==> src/rtl/key_debouncer.sv <==
// Input-conditioning stage for the safe-cracking FSM: synchronises and debounces four
// active-low push-buttons and the programming switch, and derives press pulses and flags.
module key_debouncer #(
    parameter int CLOCK_HZ    = 50_000_000,
    parameter int DEBOUNCE_MS = 10
) (
    input  logic       clk,
    input  logic       rst_n,
    input  logic [3:0] KEY_n,
    input  logic       sw_raw,
    output logic [3:0] KEY_n_db,
    output logic       sw_db,
    output logic [3:0] key_press,
    output logic       key_valid,
    output logic [1:0] key_code,
    output logic       multi_press
);

    localparam int DB_CYCLES = CLOCK_HZ / 1000 * DEBOUNCE_MS;
    localparam int CNT_W     = $clog2(DB_CYCLES + 1);
    localparam int NCH       = 5;
    localparam int SW_CH     = 4;
    localparam logic [CNT_W-1:0] CNT_LAST = CNT_W'(DB_CYCLES - 1);

    // Channels 0..3 are the keys (inverted to active-high), channel 4 is the switch.
    logic [NCH-1:0]   raw_in;
    logic [NCH-1:0]   sync1_q, sync1_d;
    logic [NCH-1:0]   sync2_q, sync2_d;
    logic [NCH-1:0]   st_q, st_d;
    logic [CNT_W-1:0] cnt_q [NCH];
    logic [CNT_W-1:0] cnt_d [NCH];

    logic [3:0] key_press_q, key_press_d;
    logic       key_valid_q, key_valid_d;
    logic [1:0] key_code_q, key_code_d;
    logic       multi_press_q, multi_press_d;
    logic [2:0] pressed_cnt;

    assign raw_in = {sw_raw, ~KEY_n};

    always_comb begin
        // NOTE: every combinationally assigned signal gets a default first, so no path infers a latch.
        sync1_d = raw_in;
        sync2_d = sync1_q;
        st_d    = st_q;
        for (int i = 0; i < NCH; i++) begin
            cnt_d[i] = '0;
            if (sync2_q[i] != st_q[i]) begin
                if (cnt_q[i] == CNT_LAST) begin
                    st_d[i] = sync2_q[i];
                end else begin
                    cnt_d[i] = cnt_q[i] + 1'b1;
                end
            end
        end
    end

    // Pulses and flags are taken from the next stable value so they align with the level change.
    always_comb begin
        key_press_d = st_d[3:0] & ~st_q[3:0];
        key_valid_d = |key_press_d;
        key_code_d  = '0;
        for (int i = 3; i >= 0; i--) begin
            if (key_press_d[i]) begin
                key_code_d = 2'(i);
            end
        end
        pressed_cnt = '0;
        for (int i = 0; i < 4; i++) begin
            pressed_cnt = pressed_cnt + 3'(st_d[i]);
        end
        multi_press_d = (pressed_cnt >= 3'd2);
    end

    // NOTE: state flops use non-blocking assignments so every register samples pre-edge values.
    always_ff @(posedge clk or negedge rst_n) begin
        if (!rst_n) begin
            sync1_q       <= '0;
            sync2_q       <= '0;
            st_q          <= '0;
            key_press_q   <= '0;
            key_valid_q   <= 1'b0;
            key_code_q    <= '0;
            multi_press_q <= 1'b0;
            for (int i = 0; i < NCH; i++) begin
                cnt_q[i] <= '0;
            end
        end else begin
            sync1_q       <= sync1_d;
            sync2_q       <= sync2_d;
            st_q          <= st_d;
            key_press_q   <= key_press_d;
            key_valid_q   <= key_valid_d;
            key_code_q    <= key_code_d;
            multi_press_q <= multi_press_d;
            for (int i = 0; i < NCH; i++) begin
                cnt_q[i] <= cnt_d[i];
            end
        end
    end

    assign KEY_n_db    = ~st_q[3:0];
    assign sw_db       = st_q[SW_CH];
    assign key_press   = key_press_q;
    assign key_valid   = key_valid_q;
    assign key_code    = key_code_q;
    assign multi_press = multi_press_q;

endmodule

==> config.mk <==
export PLATFORM = asap7
export DESIGN_NAME = key_debouncer
export DESIGN_NICKNAME = d
export VERILOG_FILES = /design/src/rtl/key_debouncer.sv
export SDC_FILE = /design/constraint.sdc
export NUM_CORES = 1
export LEC_CHECK = 0
export BUFFER_PORTS_ARGS = -buffer_cell BUFx2_ASAP7_75t_R
export CAP_MARGIN = 20
export CORE_ASPECT_RATIO = 1.25
export CORE_MARGIN = 3
export CORE_UTILIZATION = 55
export CORNER = TC
export DETAILED_ROUTE_END_ITERATION = 8
export PLACE_DENSITY = 0.74
export SYNTH_ARGS = -nofsm -noshare
export SYNTH_HDL_FRONTEND = slang
export SYNTH_SLANG_ARGS = --single-unit
==> constraint.sdc <==
# times in ps, capacitances in fF
create_clock -name clk -period 1150 [get_ports clk]
set_clock_uncertainty 20 [all_clocks]
set_input_delay 115 -clock clk [delete_from_list [all_inputs] [get_ports clk]]
set_output_delay 115 -clock clk [all_outputs]
set_load 0.5 [all_outputs]
Word-level counts from Yosys, hierarchy flattened
Index checks and enable logic that the tools add are counted.
{"block": "totals", "register_bits": 118, "out_inout_bits": 13, "ram_bits": 0, "word_cells": 59, "mem_bits_ro": 0, "memories": 0, "in_bits": 7, "latch_bits": 0}
{"block": "op_classes", "mul": 0, "bitwise_logic": 3, "muxes": 22, "magnitude_cmp": 1, "shifts": 0, "addsub": 8, "reduce_logical": 2, "n_div": 0, "eq_ne": 10}
{"cell": "$mux 19", "count": 10}
{"cell": "$add 19x1->19 const B", "count": 5}
{"cell": "$eq 19x19->1 const B", "count": 5}
{"cell": "$mux 1", "count": 8}
{"cell": "$mux 2", "count": 4}
{"cell": "$not 4->4", "count": 2}
{"cell": "$ne 1x1->1", "count": 5}
{"cell": "$and 4x4->4", "count": 1}
{"cell": "$reduce_or 4->1", "count": 1}
{"cell": "$add 2x1->3", "count": 1}
{"cell": "$add 3x1->3", "count": 1}
{"cell": "$ge 3x2->1 const B", "count": 1}
{"cell": "$add 1x1->2", "count": 1}
{"cell": "$reduce_and 2->1", "count": 1}

Logic depth before layout (Yosys ltp)
Gate-level depths: netlist (run 1).
{"block": "depth", "ltp_word": 8, "mapped_depth": 7}

Least setup slack after synthesis (run 1)
No wires, ideal clock.
{"block": "synth_path", "path_type": "register to register", "from": "register cnt_q[19] (netlist bit)", "to": "register cnt_q[36] (netlist bit)", "t_required_ps": 1111.3, "slack_ps": 754.7, "stages_incl_launch_ff": 8, "t_arrival_ps": 356.5, "cell_sequence": "DFFASRHQNx1 > OR5x1 > OR5x1 > BUFx3 > OR4x1 > OR3x1 > XOR2x2 > AND2x2"}
{"item": "from (decl)", "line_no": "30", "source": "logic [CNT_W-1:0] cnt_q [NCH];"}
{"item": "from (signal, indexed assignment)", "line_no": "97", "source": "cnt_q[i] <= cnt_d[i];"}

==> run summary, run 1 <==
The number of synthesized register bits is between 100 and 150. For this design, the slowest cell found on the critical path is OR5x1_ASAP7_75t_R. The congestion estimate from routability-driven global placement came to around 0.55. The total negative slack came out at 0 ps.

In this run the deepest clock path goes through 2 buffers. The worst min-delay path class is in2reg. The mean routed wirelength per cell came out at around 1.6 um.

The post-layout minimum cycle time is 421.4 ps. The initial detailed-routing violation count came out at about 140. The standard cell core area is roughly 140 um2. The mean cell area of the mapped netlist came out at roughly 0.16 um2. The power density over cell area is about 2200 nW/um2. Entering global routing, the biggest net connects roughly 70 pins. For this run, the number of Yosys warnings is 1. The maximum level of the CTS H-tree came out at 4. For this run the aggregate overflow at the end of global routing stands at 0. Sorting the synthesized cells by area gives the leading types as DFFASRHQNx1_ASAP7_75t_R 55%, AND3x1_ASAP7_75t_R 7.4%, NAND2x1_ASAP7_75t_R 6.2%, OR3x1_ASAP7_75t_R 3.4%, INVx1_ASAP7_75t_R 3.2%. The number of rows created at floorplan came out at 49.

The peak supply drop is around 1500 uV. 0 antenna diodes ended up in the layout. The critical path buffer and inverter count came out at 0. The data arrival time of the critical path came out at approximately 460 ps.

The total length of routed wires came out at about 1300 um. The number of stages on the worst setup path is 6. The flow ran to the end, and the final reports show no timing, DRC or antenna violations.

The worst register-to-register path ends at cnt_q[36]$_DFF_PN0_. STA classifies the critical path endpoint as a flip-flop. The count of TritonRoute iterations in the first routing pass is 4. Along the worst hold path, the cell count comes to 1.

The top cell types in the final layout, fill and taps aside, are 118 x DFFASRHQNx1_ASAP7_75t_R, 118 x TIEHIx1_ASAP7_75t_R, 69 x AND3x1_ASAP7_75t_R. The number of max-capacitance violations reported came out at 0. The share of synthesized registers carrying an async set or reset is between 90% and 100%. The power after layout came out at approximately 0.00021 W. The area of the mapped netlist is about 80 um2.

The total count of hold-check failures in the final report came to 0. For this run, the slowest stage of the critical path takes between 70 and 80 ps. The largest total area in the synthesized netlist belongs to DFFASRHQNx1_ASAP7_75t_R. After clock tree synthesis, the flow added hold-fix buffers numbering 0.

Synthesis instantiated 27 different standard cells from the library. The portion of the post-synthesis area used by sequential elements is a little over half. The HPWL after detailed placement is 915.9 um. The startpoint of the lowest-slack register-to-register path is cnt_q[19]$_DFF_PN0_. Summed over all cells, the static leakage comes to approximately 64 nW. The total vias in the final route is roughly 5,000. Clock tree synthesis found a total of about 120 sinks. The flip-flop cell with the highest count after synthesis is DFFASRHQNx1_ASAP7_75t_R. The most numerous cell on the critical path is OR5x1_ASAP7_75t_R.

The number of port buffers came out at 19. The critical path data required time came out at around 1200 ps. The clock latency at the later pin of the worst-skew pair came out at between 80 and 90 ps. Setup repair after global routing left no endpoint under its margin. The startpoint identified for the worst hold timing path is sw_raw.

In this run the clock root is driven by a BUFx4_ASAP7_75t_R. The number of filler instances in the final layout is between 700 and 800. The depth of the most critical reg-to-reg path came out at 6. The area of the die is roughly 330 um2.

Post-CTS timing repair inserted 0 buffers for setup. The transition time of the tightest slew-check pin came out at just over 200 ps. The maximum fanout along the worst path came out at 8. The post-synthesis instance total came out at between 500 and 600. Dividing the detail-routed via count by the number of cells gives ~6.5. The portion of synthesized cell area occupied by the leading cell type is ~55%.

Once detail routing completed, the nets flagged for antenna violations numbered 0. Gates resized during post-CTS repair numbered 0. The end point of the worst hold path is sync1_q[4]$_DFF_PN0_.

The via count of the first global-routing pass is approximately 4,800. From synthesis to final layout, the design area changed by 16.49%. The overall routing resource usage is 4.816%.

Traced cell by cell, the critical path runs through OR5x1 > OR5x1 > OR4x1 > OR3x1 > XOR2x2 > AND2x2. The worst setup path is launched from a flip-flop. The die is ~17 um wide.

The post-route clock period utilization is a little over a third. The share of post-route cells with drive strength above 1 came out at 19.97%. The CTS tree is built.

The setup slack of the worst register-to-register path came out at about 730 ps. The layout net count came out at a little under 700. The critical path in this run is classified as reg2reg. The vertical die dimension is 19.64 um. The starting density of the core came out at 56.97%. The number of max-slew violations in the final report is 0.

The number of design rule violations left after detail routing is 0. The number of setup violations in the final report is 0. The top cell family by delay on the critical path is simple AND/OR/NAND/NOR gates.

Buffers inserted during clock tree synthesis total 17. In this run the count of I/O pins placed on the die edge is 20. The global-route wire length before repair is approximately 2200 um. The maximum frequency from static timing analysis came out at 2.373 GHz. The clock-pin slew on the worst setup and hold paths came out at approximately 13 ps.

In this run the tightest slew margin relative to its limit is approximately 36%.
==> Yosys cell counts (2+ instances only) <==
cell,instances
DFFASRHQNx1_ASAP7_75t_R,118
AND3x1_ASAP7_75t_R,69
INVx1_ASAP7_75t_R,59
NAND2x1_ASAP7_75t_R,58
OR3x1_ASAP7_75t_R,32
OR2x2_ASAP7_75t_R,28
AND2x2_ASAP7_75t_R,20
OR4x1_ASAP7_75t_R,20
OAI21x1_ASAP7_75t_R,16
XOR2x2_ASAP7_75t_R,16
AND4x1_ASAP7_75t_R,15
NOR2x1_ASAP7_75t_R,15
OR5x1_ASAP7_75t_R,13
XNOR2x2_ASAP7_75t_R,12
BUFx2_ASAP7_75t_R,10
OA21x2_ASAP7_75t_R,8
AND5x1_ASAP7_75t_R,5
AOI21x1_ASAP7_75t_R,2
NAND3x1_ASAP7_75t_R,2
==> metrics by stage <==
step                setup slack, ps  util, %  hold WS [ps]  cells  instance area, um2
finish                        728.6    66.36         15.97    779               95.29
global route                  721.3    66.36         9.069    779               95.29
CTS                           730.2    66.36         13.16    779               95.29
detailed placement            736.3    62.99         27.00    750               90.45
global placement              742.4    62.99         27.20    750               90.45
floorplan                     754.7        -         26.63    643               86.93
==> layer usage <==
layer	vias up	track usage, %	wire length [um]
M1	1943	-	-
M2	2845	10.08	479
M3	212	10.05	679
M4	27	1.583	85
M5	0	1.653	28
M6	0	0	0
M7	-	0	0
==> worst reg2reg max path, delay by kind of cell, from the launching register on <==
family | cells | stage delay [ps]
flip-flops | 1 | 75
AND/OR/NAND/NOR | 5 | 270
XOR/XNOR | 1 | 35
==> kinds of logic after synthesis <==
group	after synthesis	synth area share, %
compound gates	28	3.814
xor+xnor	29	5.703
fa+ha+maj	1	0.1604
buf+inv	70	4.153
flops	118	54.68
other cells	1	0.05347
simple gates	279	31.44
==> worst max-delay path by stage <==
stage	startpoint	slack (ps)	to
detailed placement	cnt_q[19]$_DFF_PN0_	736	cnt_q[36]$_DFF_PN0_
global placement	cnt_q[19]$_DFF_PN0_	742	cnt_q[36]$_DFF_PN0_
finish	cnt_q[19]$_DFF_PN0_	729	cnt_q[36]$_DFF_PN0_
floorplan	cnt_q[19]$_DFF_PN0_	755	cnt_q[36]$_DFF_PN0_
CTS	cnt_q[19]$_DFF_PN0_	730	cnt_q[36]$_DFF_PN0_
global route	cnt_q[19]$_DFF_PN0_	721	cnt_q[36]$_DFF_PN0_
==> layout make-up <==
cell class | count | area (um2) | area share (%)
Clock buffer | 27 | 4.695 | 4.927
Clock inverter | 2 | 0.1458 | 0.1530
Inverter | 59 | 2.581 | 2.708
Multi-Input combinational cell | 337 | 33.64 | 35.30
Sequential cell | 118 | 44.73 | 46.94
Tap cell | 98 | 2.858 | 2.999
Tie cell | 118 | 5.161 | 5.416
Timing Repair Buffer | 20 | 1.487 | 1.561
==> sequential cells by signal (all words and copies together) (netlist names) <==
| register | cells |
|---|---|
| cnt_q | 95 |
| key_code | 2 |
| key_press | 4 |
| key_valid | 1 |
| multi_press | 1 |
| st_q | 5 |
| sync1_q | 5 |
| sync2_q | 5 |
==> where the power goes <==
group / switching, W / total (W) / internal, W
Sequential: 0.00000207 / 0.0000744 / 0.0000723
Combinational: 0.00000788 / 0.0000112 / 0.00000332
Clock: 0.0000455 / 0.000128 / 0.0000820
Power figures use the tool's default switching activity.
==> inputs of run 2 (changes only) <==
Settings changed: PLACE_DENSITY 0.74 to 0.77.
Clock period 1150 ps to 345 ps, I/O delays scaled along.
==> run summary, run 2 (synthesis gave the netlist of run 1 again) <==
The number of buffers on the longest clock path is 2 (unchanged). The maximum number of pins on one net before global-route repair came to 43 (-39%). The headroom to the max-slew limit is 40.14% (+3.9 points).

The critical path starts at cnt_q[80]$_DFF_PN0_. The power density over cell area came out at 6948 nW/um2 (+210%). The standard cell core area came out at 143.6 um2 (unchanged). The layout overhead on the synthesized area is 26.73%. The delay of the slowest cell on the worst path is 60 ps (-18 ps). STA classifies the critical path startpoint as a flip-flop.

The critical path data required time is 388 ps (-805 ps). The number of flip-flops under the largest register name is 95 (unchanged). The CTS buffer count is 17 (unchanged).

The width of the chip came to 16.91 um (unchanged). Walking the worst path, the cells encountered are OR5x1 > OR5x1 > OR3x1 > OR4x1 > XOR2x2 > AND2x2. The number of max-slew violations in the final report is 0 (unchanged). CTS placed an instance of BUFx4_ASAP7_75t_R at the clock tree root. The antenna diode instance count came out at 0 (unchanged). The final core utilization is 72.20% (+5.8 points). The vertical die dimension came out at 19.64 um (unchanged). The count of TritonRoute iterations in the first routing pass came out at 3 (-1). The count of clock tree sinks came out at 118 (unchanged). The half-perimeter wire length after detailed placement is 1040 um (+14%). The power after layout is 0.0007203 W (+240%). The depth of the most critical reg-to-reg path is 6 (unchanged). The clock-pin slew on the worst setup and hold paths came to 14 ps (about the same). The mean routed wirelength per cell came to 1.653 um (+1.2%). The transition time of the tightest slew-check pin came out at 191.5 ps (-12.54 ps).

The worst min-delay path class is in2async. The layout net count came out at 777 (+15%). The setup slack of the worst register-to-register path is -5 ps (-733 ps). The overall routing resource usage came out at 5.428% (+0.61 points). The starting density of the core is 56.97% (unchanged). The critical path's slowest cell is DFFASRHQNx1_ASAP7_75t_R. The CTS tree is built.

The maximum fanout along the worst path was 4 (-4). The via count normalized by instance count is 6.300 (-2.4%). The peak supply drop came to 5657 uV (+280%). The worst setup path is captured at a flip-flop. The maximum level of the CTS H-tree is 4 (unchanged). The top cell types in the final layout, fill and taps aside, are 118 x DFFASRHQNx1_ASAP7_75t_R, 118 x TIEHIx1_ASAP7_75t_R, 70 x BUFx3_ASAP7_75t_R. The maximum frequency from static timing analysis came out at 2.859 GHz (+20%). The number of port buffers came out at 19 (unchanged). The static leakage power is 79.57 nW (+24%). The global-route wire length before repair came out at 2431 um (+12%). The startpoint of the lowest-slack register-to-register path is cnt_q[80]$_DFF_PN0_. The routability congestion estimate from global placement is 0.5603 (+1.9%). Setup repair after global routing could not meet its margin everywhere. The worst setup slack after placement came to -2.236 ps (-738.6 ps). The total negative slack is -9.812 ps (-9.812 ps). The number of rows created at floorplan came to 49 (unchanged). The remaining global-route overflow came out at 0 (unchanged). The top-level I/O count came to 20 (unchanged). The most numerous cell type found on the critical path is OR5x1_ASAP7_75t_R. The initial detailed-routing violation count is 121 (-15%). The data arrival time of the critical path came to 392 ps (-72 ps). The class of the most critical setup path is reg2reg.

The via count of the first global-routing pass came out at 5,380 (+13%). The number of design rule violations left after detail routing is 0 (unchanged). The number of max-capacitance violations reported came to 0 (unchanged).

The share of post-route cells with drive strength above 1 came to 30.40% (+10 points). The number of nets with antenna violations after detailed routing is 0 (unchanged). The post-layout minimum cycle time came to 349.8 ps (-71.61 ps).

The checks that failed: negative setup slack. The flow ran to the end, but the final reports show violations. The post-route clock period utilization came to 101.4% (+65 points). The total count of hold-check failures in the final report is 0 (unchanged). The number of gates given a new drive strength after cts is 0 (unchanged). The total length of routed wires came out at 1456 um (+14%). The number of setup violations in the final report is 4 (+4). The least setup slack across all paths after layout is -4.787 ps (-733.4 ps). The total vias in the final route was 5,550 (+10%). The endpoint identified for the worst register-to-register timing path is cnt_q[93]$_DFF_PN0_.

The area of the die is 332.0 um2 (unchanged). The clock latency at the later pin of the worst-skew pair is 83 ps (about the same). The register with the most flip-flops in the final layout is cnt_q.
==> run 2: how the worst max path moves through the flow <==
stage               cells after the start                   to  slack (ps)
finish                                  6  cnt_q[93]$_DFF_PN0_          -5
global route                            7  cnt_q[17]$_DFF_PN0_         -12
CTS                                     6  cnt_q[36]$_DFF_PN0_          -2
detailed placement                      7  cnt_q[17]$_DFF_PN0_          -2
global placement                        7  cnt_q[17]$_DFF_PN0_           7
floorplan                               7  cnt_q[36]$_DFF_PN0_         -41
==> run 2: metrics by stage <==
step | instances | hold slack, ps | cell area [um2]
2_1_floorplan | 643 | -6.663 | 86.96
3_3_place_gp | 808 | 20.24 | 95.64
3_5_place_dp | 808 | 20.20 | 95.64
4_1_cts | 871 | 3.993 | 102.8
5_1_grt | 881 | 1.268 | 103.7
6_report | 881 | 2.613 | 103.7
==> run 2: repair_timing <==
| item | CTS | global route |
|---|---|---|
| endpoints found under the setup margin | 3 | 8 |
| gates cloned | 0 | 0 |
| setup buffers | 2 | 10 |
| pin swaps | 2 | 11 |
| endpoints found under the hold margin | 47 | 0 |
| hold buffers | 29 | 0 |
==> run 2: critical path: cells and delay by family, from the launching register on <==
kind | cells | cell delay (ps)
and+or+nand+nor | 5 | 212
DFF | 1 | 59
xor gates and xnor gates | 1 | 38
==> run 2: area by class of cell <==
type / instances / area, um2
multi-input cells: 337 / 33.64
repair buffers: 119 / 9.842
flip-flops and latches: 118 / 44.73
tie cells: 118 / 5.161
fillers: 701 / 39.92
clock inverters: 11 / 0.9040
clock buffers: 21 / 3.966
well taps: 98 / 2.858
inverters: 59 / 2.581
==> run 2: where the power goes <==
group          switching, W  internal (W)  leakage [nW]  total (W)
Sequential       0.00000351      0.000241          17.2   0.000244
Clock              0.000174      0.000247          6.84   0.000421
Combinational     0.0000332     0.0000218          55.6  0.0000550
==> run 2: layer usage <==
metal,up-vias,routed length (um),track usage (%),share of wire [%]
M7,-,0,0,0
M2,3141,503,10.96,35
M4,22,111,1.642,7.6
M5,0,22,1.453,1.5
M3,243,818,12.06,56
M1,2144,-,-,-
M6,0,0,0,0
==> inputs of run 3 (changes only) <==
Settings changed: PLACE_DENSITY 0.77 to default, PLACE_DENSITY_LB_ADDON from default to 0.15.
==> run summary, run 3 (synthesis gave the netlist of run 1 again) <==
The number of max-slew violations in the final report is 0 (unchanged). The area of the die was 332.0 um2 (unchanged). The run finished, with violations left. The remaining global-route overflow is 0 (unchanged). The startpoint type of the worst setup path is a flip-flop.

The number of max-capacitance violations reported is 0 (unchanged). The transition time of the tightest slew-check pin came out at 178.4 ps (-13.10 ps). The worst hold path belongs to the class in2async. The maximum number of pins on one net before global-route repair came out at 40 (-7.0%). The depth of the most critical reg-to-reg path is 6 (unchanged).

The vertical die dimension is 19.64 um (unchanged). The worst setup path is captured at a flip-flop. The placement-stage cell area came out at 95.91 um2 (+0.27%).

The routability congestion estimate from global placement came out at 0.5633 (+0.54%). The headroom to the max-slew limit came out at 44.24% (+4.1 points). The via count of the first global-routing pass is 5,236 (-2.7%). In this run the clock root is driven by a BUFx4_ASAP7_75t_R. The number of design rule violations left after detail routing came to 0 (unchanged). The class of the most critical setup path is reg2reg. In this run the critical register-to-register path is captured at cnt_q[93]$_DFF_PN0_. The total negative slack is -4.688 ps (+5.124 ps). The number of buffers on the longest clock path is 2 (unchanged). The setup slack of the worst register-to-register path was -5 ps (about the same).

The least setup slack across all paths after layout is -4.688 ps (+0.09889 ps). The count of TritonRoute iterations in the first routing pass is 4 (+1). The half-perimeter wire length after detailed placement came out at 999.7 um (-3.8%).

The final instance area came out at 103.6 um2 (about the same). The CTS tree is built. The data arrival time of the critical path came out at 392 ps (about the same). The total length of routed wires is 1380 um (-5.2%).

The via count normalized by instance count is 6.137 (-2.6%). The total vias in the final route was 5,370 (-3.2%). Setup repair after global routing could not meet its margin everywhere. The number of flip-flops under the largest register name is 95 (unchanged). The post-route clock period utilization is 101.4% (about the same). The maximum frequency from static timing analysis is 2.860 GHz (about the same).

The width of the chip is 16.91 um (unchanged). The overall routing resource usage came to 5.199% (-0.23 points). The initial detailed-routing violation count came out at 179 (+48%). The clock latency at the later pin of the worst-skew pair came out at 85 ps (+3 ps).

The critical path data required time came to 387 ps (about the same). The starting density of the core came out at 56.97% (unchanged). The antenna diode instance count came out at 0 (unchanged).

The startpoint of the lowest-slack register-to-register path is cnt_q[80]$_DFF_PN0_. The number of port buffers is 19 (unchanged). The peak supply drop is 4938 uV (-13%).

The number of nets with antenna violations after detailed routing came out at 0 (unchanged). The maximum level of the CTS H-tree is 4 (unchanged). The CTS buffer count was 17 (unchanged). The power density over cell area is 7145 nW/um2 (+2.8%). The number of rows created at floorplan came out at 49 (unchanged). The standard cell core area is 143.6 um2 (unchanged). The total count of hold-check failures in the final report is 0 (unchanged). In the layout the commonest cells are 118 x DFFASRHQNx1_ASAP7_75t_R, 118 x TIEHIx1_ASAP7_75t_R, 69 x AND3x1_ASAP7_75t_R. The mean routed wirelength per cell came out at 1.577 um (-4.6%). The number of setup violations in the final report was 1 (-3).

The post-layout minimum cycle time came out at 349.7 ps (-0.09889 ps). The clock-pin slew on the worst setup and hold paths was 13 ps (about the same). The layout overhead on the synthesized area came out at 26.66% (about the same). The layout net count is 774 (-0.39%). The maximum fanout along the worst path is 4 (unchanged). The top-level I/O count came out at 20 (unchanged).

The count of clock tree sinks came out at 118 (unchanged). The global-route wire length before repair came out at 2338 um (-3.8%). Ranked by flip-flop count, first place goes to cnt_q. The share of post-route cells with drive strength above 1 is 29.99% (-0.41 points). The final reports fail on negative setup slack. The static leakage power came out at 79.49 nW (about the same).
## run 3: worst max-delay path by stage
stage / endpoint / slack, ps / startpoint
3_5_place_dp: cnt_q[93]$_DFF_PN0_ / 4 / cnt_q[78]$_DFF_PN0_
3_3_place_gp: cnt_q[93]$_DFF_PN0_ / 7 / cnt_q[80]$_DFF_PN0_
2_1_floorplan: cnt_q[36]$_DFF_PN0_ / -41 / cnt_q[20]$_DFF_PN0_
5_1_grt: cnt_q[93]$_DFF_PN0_ / -11 / cnt_q[80]$_DFF_PN0_
6_report: cnt_q[93]$_DFF_PN0_ / -5 / cnt_q[80]$_DFF_PN0_
4_1_cts: cnt_q[93]$_DFF_PN0_ / -2 / cnt_q[78]$_DFF_PN0_
## run 3: final cells by class
cell class	instances	area, um2
inverter	59	2.581
multi-input combinational	337	33.65
sequential	118	44.73
tap	98	2.858
clock buffer	28	5.001
clock inverter	1	0.07290
tie	118	5.161
fill	716	39.98
timing repair buffer	116	9.564
## run 3: power breakdown
group | total, W | internal [W] | switching [W]
logic | 0.0000542 | 0.0000211 | 0.0000331
clock network | 0.000442 | 0.000291 | 0.000151
registers | 0.000244 | 0.000241 | 0.00000335
## run 3: timing repair
action                                  4_1_cts  5_1_grt
endpoints found under the setup margin        2        8
setup buffers                                 1        4
hold endpoints to repair                     44        8
gates cloned                                  0        0
hold buffers                                 28        2
pin swaps                                     1        3
resized for setup                             0        1
## run 3: critical path, stage by stage (launching register included)
cell,delay (ps)
DFFASRHQNx1_ASAP7_75t_R,61
OR5x1_ASAP7_75t_R,57
OR5x1_ASAP7_75t_R,54
OR3x1_ASAP7_75t_R,34
OR4x1_ASAP7_75t_R,47
XOR2x2_ASAP7_75t_R,38
AND2x2_ASAP7_75t_R,19
## run 3: routing by layer
| layer | vias to the layer above | part of all wire, % | track usage [%] | wire [um] |
|---|---|---|---|---|
| M7 | - | 0 | 0 | 0 |
| M6 | 0 | 0 | 0 | 0 |
| M5 | 0 | 2.0 | 1.559 | 28 |
| M4 | 28 | 6.7 | 1.796 | 93 |
| M3 | 214 | 54 | 11.08 | 749 |
| M2 | 2993 | 37 | 10.72 | 508 |
| M1 | 2135 | - | - | - |
## run 3: per-stage QoR
step	util [%]	setup WS [ps]	hold WS, ps	instances	total power, W
3_5_place_dp	66.79	3.771	20.75	811	0.0002971
5_1_grt	72.16	-10.89	12.03	875	0.0007616
6_report	72.16	-4.688	14.84	875	0.0007404
2_1_floorplan	-	-40.83	-6.663	643	0.0002792
4_1_cts	71.80	-2.367	0.4280	869	0.0007438
3_3_place_gp	66.79	6.704	20.65	811	0.0002965
